--- src/rtl/lab_pkg.sv ---
// Shared scan defaults and index-width helpers for scan_mux and its decoder.
// Pure constants/functions: no latency, no flow control.
package lab_pkg;

    localparam int SCAN_N        = 4;
    localparam int SCAN_W        = 4;
    localparam int SCAN_PRESCALE = 4;

    function automatic int clog2(input int v);
        int r;
        r = 0;
        while ((1 << r) < v) begin
            r++;
        end
        return r;
    endfunction

    // A 1-entry range still needs a 1-bit field.
    function automatic int idx_w(input int n);
        return (clog2(n) < 1) ? 1 : clog2(n);
    endfunction

endpackage

--- src/rtl/scan_mux_onehot_decoder.sv ---
// onehot_decoder: index -> N-bit one-hot, all zeros when en_i is low.
// Combinational, no latency; no flow control.
module onehot_decoder
    import lab_pkg::*;
#(
    parameter int N = SCAN_N,
    localparam int IDX_W = idx_w(N)
) (
    input  logic [IDX_W-1:0] idx_i,
    input  logic             en_i,
    output logic [N-1:0]     onehot_o
);

    always_comb begin
        onehot_o = '0;
        for (int i = 0; i < N; i++) begin
            onehot_o[i] = en_i && (idx_i == IDX_W'(i));
        end
    end

endmodule

--- src/rtl/scan_mux.sv ---
// scan_mux: rotates N channels, PRESCALE cycles each; data/idx/sel registered, 1-cycle data latency.
// No backpressure (en low freezes state). Define SCAN_SKIP_EN to skip channels whose ch_mask bit is 0.
module scan_mux
    import lab_pkg::*;
#(
    parameter int N        = SCAN_N,
    parameter int W        = SCAN_W,
    parameter int PRESCALE = SCAN_PRESCALE,
    localparam int IDX_W   = idx_w(N)
) (
    input  logic             clk,
    input  logic             rst,
    input  logic             en,
    input  logic [N*W-1:0]   ch_data,
    input  logic [N-1:0]     ch_mask,
    output logic [W-1:0]     data_o,
    output logic [IDX_W-1:0] idx_o,
    output logic [N-1:0]     sel_o,
    output logic             slot_start_o
);

    localparam int PC_W = idx_w(PRESCALE);
    localparam logic [PC_W-1:0]  PC_LAST  = PC_W'(PRESCALE - 1);
    localparam logic [IDX_W-1:0] IDX_LAST = IDX_W'(N - 1);

    logic [PC_W-1:0]  pcnt_q, pcnt_d;
    logic [IDX_W-1:0] idx_q, idx_d, nxt_idx;
    logic [W-1:0]     data_q, data_d;
    logic             active_q, active_d, nxt_active;
    logic             slot_start_q, slot_start_d;
    logic             advance;

`ifdef SCAN_SKIP_EN
    // Walk candidates from farthest to nearest so the nearest active one wins;
    // k = N revisits the current channel last.
    always_comb begin
        int s;
        nxt_idx    = idx_q;
        nxt_active = 1'b0;
        for (int k = N; k >= 1; k--) begin
            s = int'(idx_q) + k;
            if (s >= N) begin
                s = s - N;
            end
            if (ch_mask[s]) begin
                nxt_idx    = IDX_W'(s);
                nxt_active = 1'b1;
            end
        end
    end
`else
    logic unused_mask;
    assign unused_mask = ^ch_mask;

    always_comb begin
        nxt_idx    = (idx_q == IDX_LAST) ? '0 : idx_q + IDX_W'(1);
        nxt_active = 1'b1;
    end
`endif

    assign advance = en && (pcnt_q == PC_LAST);

    always_comb begin
        pcnt_d       = pcnt_q;
        idx_d        = idx_q;
        active_d     = active_q;
        data_d       = data_q;
        slot_start_d = 1'b0;
        if (en) begin
            if (advance) begin
                pcnt_d       = '0;
                idx_d        = nxt_idx;
                active_d     = nxt_active;
                slot_start_d = 1'b1;
            end else begin
                pcnt_d = pcnt_q + PC_W'(1);
            end
            // Sample the channel selected after this edge so data/idx/sel stay coherent.
            data_d = active_d ? ch_data[int'(idx_d)*W +: W] : '0;
        end
    end

    always_ff @(posedge clk) begin
        if (rst) begin
            pcnt_q       <= '0;
            idx_q        <= '0;
            active_q     <= 1'b1;
            data_q       <= '0;
            slot_start_q <= 1'b0;
        end else begin
            pcnt_q       <= pcnt_d;
            idx_q        <= idx_d;
            active_q     <= active_d;
            data_q       <= data_d;
            slot_start_q <= slot_start_d;
        end
    end

    onehot_decoder #(.N(N)) u_sel_dec (
        .idx_i    (idx_q),
        .en_i     (active_q),
        .onehot_o (sel_o)
    );

    assign data_o       = data_q;
    assign idx_o        = idx_q;
    assign slot_start_o = slot_start_q;

endmodule

--- config.mk ---
export PLATFORM = ihp-sg13g2
export DESIGN_NAME = scan_mux
export DESIGN_NICKNAME = d
export VERILOG_FILES = /design/src/rtl/lab_pkg.sv /design/src/rtl/scan_mux_onehot_decoder.sv /design/src/rtl/scan_mux.sv
export SDC_FILE = /design/constraint.sdc
export NUM_CORES = 1
export LEC_CHECK = 0
export ABC_AREA = 1
export BUFFER_PORTS_ARGS = -buffer_cell sg13g2_buf_1
export CAP_MARGIN = 5
export CORE_AREA = 18 18 81 84
export CTS_BUF_LIST = sg13g2_buf_4 sg13g2_buf_8
export CTS_CLUSTER_DIAMETER = 100
export DETAILED_ROUTE_END_ITERATION = 12
export DIE_AREA = 0 0 99 102
export GPL_ROUTABILITY_DRIVEN = 0
export GPL_TIMING_DRIVEN = 0
export PLACE_DENSITY = 0.59
export SETUP_SLACK_MARGIN = 0.05
export SYNTH_ARGS = -nofsm -noshare
export SYNTH_HDL_FRONTEND = slang
export SYNTH_SLANG_ARGS = --single-unit
export TNS_END_PERCENT = 5
--- constraint.sdc ---
create_clock -name clk -period 1.16 [get_ports clk]
set_clock_uncertainty 0.15 [all_clocks]
set_input_delay 0.174 -clock clk [delete_from_list [all_inputs] [get_ports clk]]
set_output_delay 0.174 -clock clk [all_outputs]
set_load 0.02 [all_outputs]
==> flow_summary.ini, run 1 <==
[routing]
ant_nets = 0
drtIter0Drc = 54
dr.pass1.iters = 4
drt-vias-per-instance = 4.97
wire_per_inst_um = 20.4
wl_metal4_um = 124
metal3_length_um = 1140
wl_metal2_um = 1680
drt-total-wl_um = 2940
drc = 0
vias = 715

[synthesis]
synth.most_common_cell = nand2_1
synth_area_leader_cell = dfrbpq_1
ys_seq_area_frac = 0.421
netlist_top_cells_area = dfrbpq_1, nand3_1, nand2_1
syn_area_um2 = 1160
yosysTopAreaCellShare = 0.421
synthDistinctLibCells = 17
synth_area_per_cell_um2 = 13.5
synth-seq-cells = 10
synthFlopType = dfrbpq_1
yosysWarnings = 1
synthTopCellsByCount = nand2_1, nand3_1, dfrbpq_1, inv_1, nand2b_1
synthCells = 86

[worst_setup_path]
crit_top_cell = nand2_2
critical_path.slowest_cell = dfrbpq_2
cp_max_fo = 8
path_cells = nand3_1, nand2_2, buf_8, nand2_2, buf_8, nand2b_1, nand3_1, nand2_2, nand2_2, a21oi_2
worstSetupPathType = reg -> reg
worst-path-buf-inv = 2
worstSetupStartpoint = pcnt_q[0]
crit_required_ns = 1.05
r2r_start = pcnt_q[0]
critPathTopFamily = simple AND/OR/NAND/NOR gates
end_kind = flop
worst_ep_arrival_time_ns = 1.12
cpPeakStageDelay_ns = 0.19
cp-start-kind = flop

[die]
rows = 17
die_w_um = 99
nWellTaps = 0
die_area_um2 = 10100
io_pins = 34
die_h_um = 102
core_um2 = 4010
initial_core_util = 0.290

[power]
leakage_uw = 0.150
p_per_area_nw_per_um2 = 439
p_int_uw = 616
switching_share = 0.173
p_switching_uw = 129
max-vdd-ir-drop_v = 0.00482
pwr-share-seq = 0.650
clkPwrFrac = 0.227
power_frac_comb = 0.123

[sta]
whs_ns = 0.121
maxSlewHeadroom = 0.917
rsz0062_at_grt = yes
hold_viol = 0
fin_crit_ns = 1.22
min_period_over_period = 1.05
worst_slew_pin_slew_ns = 0.208
slew_viol_final = 0
final-setup-viol-count = 4
max_freq_mhz = 817
fanout_violations = 0
finalWorstSetupSlack_ns = -0.0633

[final_layout]
fin_cells = 144
multi_input_area_um2 = 626
drive_gt1_frac = 0.250
fill_cells = 269
fin_nets = 169
area_growth_pct = 45.7
antenna_cells = 0
register_area_um2 = 497

[outcome]
violations = setup timing
status = finished with violations

[clocking]
cts_tree = done
holdBufCountCts = 0
clkSlewWorstSetupHoldPaths_ns = 0.04
clk_latency_ns = 0.17
numCtsBuffers = 3
ctsHtreeMaxLevel = 1
clk_path_buf_depth = 2
cts.sinks = 10
clockRootBuffer = buf_4

[grt]
grt_pass1_vias = 751
grt_remaining_overflow = 0
antenna_found_initial = 0
grt_max_degree = 9
grt_pass1_wl_um = 4580
track_usage = 0.0414

[placement]
placedCellCount = 127
portBuffers = 29
place_hpwl_um = 2220

[min_path]
hp-class = in -> reg
hold_start = en

[flow_run]
drv_cap = 0
==> power by group through the flow <==
stage,sequential [µW],clock [µW],combinational (µW)
6_report,484,169,91.4
5_1_grt,485,188,103
4_1_cts,483,177,87.4
3_5_place_dp,488,0,77.4
3_3_place_gp,487,0,74.2
2_1_floorplan,492,0,41.0
==> layer usage <==
| metal | share of wire | vias to the layer above | global-route usage |
|---|---|---|---|
| Metal1 | - | 395 | - |
| Metal2 | 0.57 | 301 | 0.113 |
| Metal3 | 0.39 | 19 | 0.0557 |
| Metal4 | 0.042 | 0 | 0.00282 |
| Metal5 | 0 | - | 0 |
==> sequential cells by signal, summed over array words and instances (netlist names) <==
name and flops:
slot_start_o 1, active_q 1, pcnt_q 2, data_o 4, idx_o 2
==> path summary, 6_finish.rpt <==
check / end / slack, ns / cells past startpoint
setup / recovery: data_o[3] / -0.06 / 10
hold / removal: pcnt_q[0] / 0.12 / 3
setup reg to reg: data_o[3] / -0.06 / 10
hold reg to reg: data_o[1] / 0.16 / 2
==> worst min-delay path, stage by stage <==
cell and delay [ns]:
buf_1 0.09, o21ai_1 0.10, nor2b_1 0.04
==> cell type report <==
| type | instances | area share |
|---|---|---|
| plain buffers | 1 | 0.00857 |
| clock buffers | 3 | 0.0257 |
| inverters | 10 | 0.0332 |
| multi-input cells | 64 | 0.369 |
| flip-flops and latches | 10 | 0.293 |
| tie cells | 10 | 0.0428 |
| repair buffers | 46 | 0.227 |
==> through the flow <==
stage | total power [µW] | cell area [µm²] | util | setup TNS [ns] | worst slack [ns]
after floorplan | 533 | 1230 | - | 0 | 0.0192
after global placement | 561 | 1440 | 0.359 | -0.909 | -0.235
after detailed placement | 565 | 1460 | 0.364 | -1.70 | -0.403
after CTS | 748 | 1650 | 0.411 | -0.153 | -0.0466
after global routing | 776 | 1690 | 0.423 | -0.611 | -0.165
final | 745 | 1690 | 0.423 | -0.222 | -0.0633
==> layout by cell type, fill, tap and decap left out, drive strengths merged <==
cell	synthesis	layout
o21ai	1	1
a21oi	5	5
nand3b	4	4
buf	1	50
nand2b	8	8
xnor2	1	1
inv	10	10
nand2	20	20
nand3	14	14
nor3	4	4
tiehi	1	10
nor2b	1	1
dfrbpq	10	10
nor2	6	6
==> cell families after synthesis <==
kind of cell           count (synthesis)  share of synthesized area
AO/OA/AOI/OAI                          6                     0.0655
XOR/XNOR                               1                     0.0125
buffers and inverters                 11                     0.0593
flip-flops                            10                      0.421
other                                  1                    0.00624
AND/OR/NAND/NOR                       57                      0.435
==> timing repair <==
| action | 4_1_cts | 5_1_grt |
|---|---|---|
| pin swaps | 9 | 5 |
| endpoints found under the setup margin | 5 | 8 |
| setup buffers | 12 | 2 |
| gates resized for setup | 12 | 12 |
Power figures use the tool's default switching activity.
==> run 2, diff against run 1 <==
--- a/config.mk
+++ b/config.mk
@@ -11,13 +11,14 @@
 export CORE_AREA = 18 18 81 84
 export CTS_BUF_LIST = sg13g2_buf_4 sg13g2_buf_8
 export CTS_CLUSTER_DIAMETER = 100
+export CTS_CLUSTER_SIZE = 5
 export DETAILED_ROUTE_END_ITERATION = 12
 export DIE_AREA = 0 0 99 102
 export GPL_ROUTABILITY_DRIVEN = 0
 export GPL_TIMING_DRIVEN = 0
 export PLACE_DENSITY = 0.59
 export SETUP_SLACK_MARGIN = 0.05
+export SKIP_LAST_GASP = 1
 export SYNTH_ARGS = -nofsm -noshare
 export SYNTH_HDL_FRONTEND = slang
 export SYNTH_SLANG_ARGS = --single-unit
-export TNS_END_PERCENT = 5
==> run 2 against run 1 <==
  * The flow still finishes with violations (setup timing)
  * Sequential power barely moved
  * Non-clock buffer count fell by 4
  * Highest routed layer unchanged
  * Routed wire length fell by 7.8%
  * Combinational power fell by 2%
  * Design area fell by 2.1%
  * Power fell by 0.59%
  * Global-route usage fell by 0.30 points
  * Critical path type unchanged
  * Die area did not move
  * Worst setup slack got worse by 0.0037 ns
  * Core utilization fell by 0.90 points
==> flow_summary.ini, run 2 (synthesized netlist as in run 1, its figures left out) <==
[grt]
antenna_found_initial = 0
track_usage = 0.0384
metal2_usage = 0.110
grt_pass1_vias = 679
use_metal4 = 0
grt_remaining_overflow = 0
busiest_layer = Metal2
grt_max_degree = 9
grt_pass1_wl_um = 4160
metal3_usage = 0.0502

[power]
leakage_uw = 0.153
p_int_uw = 615
clkPwrFrac = 0.225
pwr-share-seq = 0.654
max-vdd-ir-drop_v = 0.00299
p_per_area_nw_per_um2 = 446
power_frac_comb = 0.121
switching_share = 0.170
p_switching_uw = 126

[final_layout]
layout_commonest_cell = buf_1
register_area_um2 = 495
fill_cells = 263
largest_register_ffs = 4
layout_common_cells = buf_1, nand3_1, nand2_2
drive_gt1_frac = 0.229
area_growth_pct = 42.6
fin_nets = 165
multi_input_area_um2 = 626
antenna_cells = 0
fin_cells = 140
final_util = 0.414

[sta]
whs_ns = 0.113
rsz0062_at_grt = yes
hold_viol = 0
slew_viol_final = 0
finalWorstSetupSlack_ns = -0.0669
worst_slew_pin_slew_ns = 0.208
max_freq_mhz = 815
fin_crit_ns = 1.23
final-setup-viol-count = 4
fanout_violations = 0
maxSlewHeadroom = 0.917
min_period_over_period = 1.06

[routing]
ant_nets = 0
wl_metal2_um = 1680
dr.pass1.iters = 4
metal3_length_um = 1000
drtIter0Drc = 16
vias = 696
wire_per_inst_um = 19.4
drt-total-wl_um = 2710
wl_metal4_um = 38
drc = 0
drt-vias-per-instance = 4.97

[die]
die_area_um2 = 10100
die_w_um = 99
nWellTaps = 0
initial_core_util = 0.290
io_pins = 34
core_um2 = 4010
rows = 17
die_h_um = 102

[worst_setup_path]
cpPeakStageDelay_ns = 0.20
path_cells = nand2_2, nor2_2, nand2_2, buf_4, xnor2_1, buf_2, nand3_1, nand2_1, nand2_2, a21oi_2
reg2reg_depth = 10
cp-start-kind = flop
worst_ep_arrival_time_ns = 1.12
worstSetupPathType = reg -> reg
end_kind = flop
cp_max_fo = 5
crit_top_cell = nand2_2
crit_required_ns = 1.05
critical_path.slowest_cell = dfrbpq_2

[clocking]
clkSlewWorstSetupHoldPaths_ns = 0.04
ctsHtreeMaxLevel = 1
holdBufCountCts = 0
numCtsBuffers = 3
cts.sinks = 10
cts_tree = done
clk_latency_ns = 0.17
clk_path_buf_depth = 2
clockRootBuffer = buf_4

[placement]
placedCellCount = 127
portBuffers = 29
place_hpwl_um = 2180

[outcome]
status = finished with violations
violations = setup timing

[flow_run]
drv_cap = 0

[min_path]
hold_depth = 3
hp-class = in -> reg
run 2: cell count changes in the layout (fill, tap and decap cells not counted), sizes merged:
cell and delta:
buf -4
run 2: path summary, 6_finish.rpt:
check	startpoint	slack, ns	endpoint
worst max-delay path	pcnt_q[0]	-0.07	data_o[1]
worst max register to register	pcnt_q[0]	-0.07	data_o[1]
worst min-delay path	en	0.11	pcnt_q[0]
worst min register to register	data_o[0]	0.16	data_o[0]
run 2: cell type report:
type / count / area share
clock buffers: 3 / 0.0263
plain buffers: 1 / 0.00875
repair buffers: 42 / 0.211
flip-flops and latches: 10 / 0.299
multi-input cells: 64 / 0.377
inverters: 10 / 0.0339
tie cells: 10 / 0.0438
run 2: timing repair:
item | CTS | global route
pin swaps | 5 | 6
setup endpoints to repair | 5 | 7
setup buffers | 8 | 2
gates resized for setup | 9 | 13
run 2: metrics by stage:
stage               setup slack (ns)  total power, µW  TNS, ns  area [µm²]
floorplan                     0.0192              533        0        1230
global placement              -0.224              561   -0.878        1440
detailed placement            -0.371              565    -1.50        1460
CTS                          -0.0718              739   -0.253        1600
global route                  -0.151              769   -0.586        1660
finish                       -0.0669              740   -0.240        1660
run 2: critical path, delay by kind of cell, from the launching register on:
kind / cells / cell delay (ns)
compound gates: 1 / 0.06
xor+xnor: 1 / 0.07
buf+inv: 2 / 0.21
flops: 1 / 0.20
simple gates: 6 / 0.41
run 2: power groups by stage:
stage | Sequential, µW | Combinational [µW] | Clock [µW]
floorplan | 492 | 41.0 | 0
global placement | 487 | 74.1 | 0
detailed placement | 488 | 77.9 | 0
CTS | 483 | 85.0 | 171
global route | 485 | 99.7 | 185
finish | 484 | 89.7 | 166
run 2: metal layers:
| metal | share of wire | vias to the layer above |
|---|---|---|
| Metal3 | 0.37 | 11 |
| Metal2 | 0.62 | 300 |
| Metal1 | - | 385 |
| Metal4 | 0.014 | 0 |
| Metal5 | 0 | - |
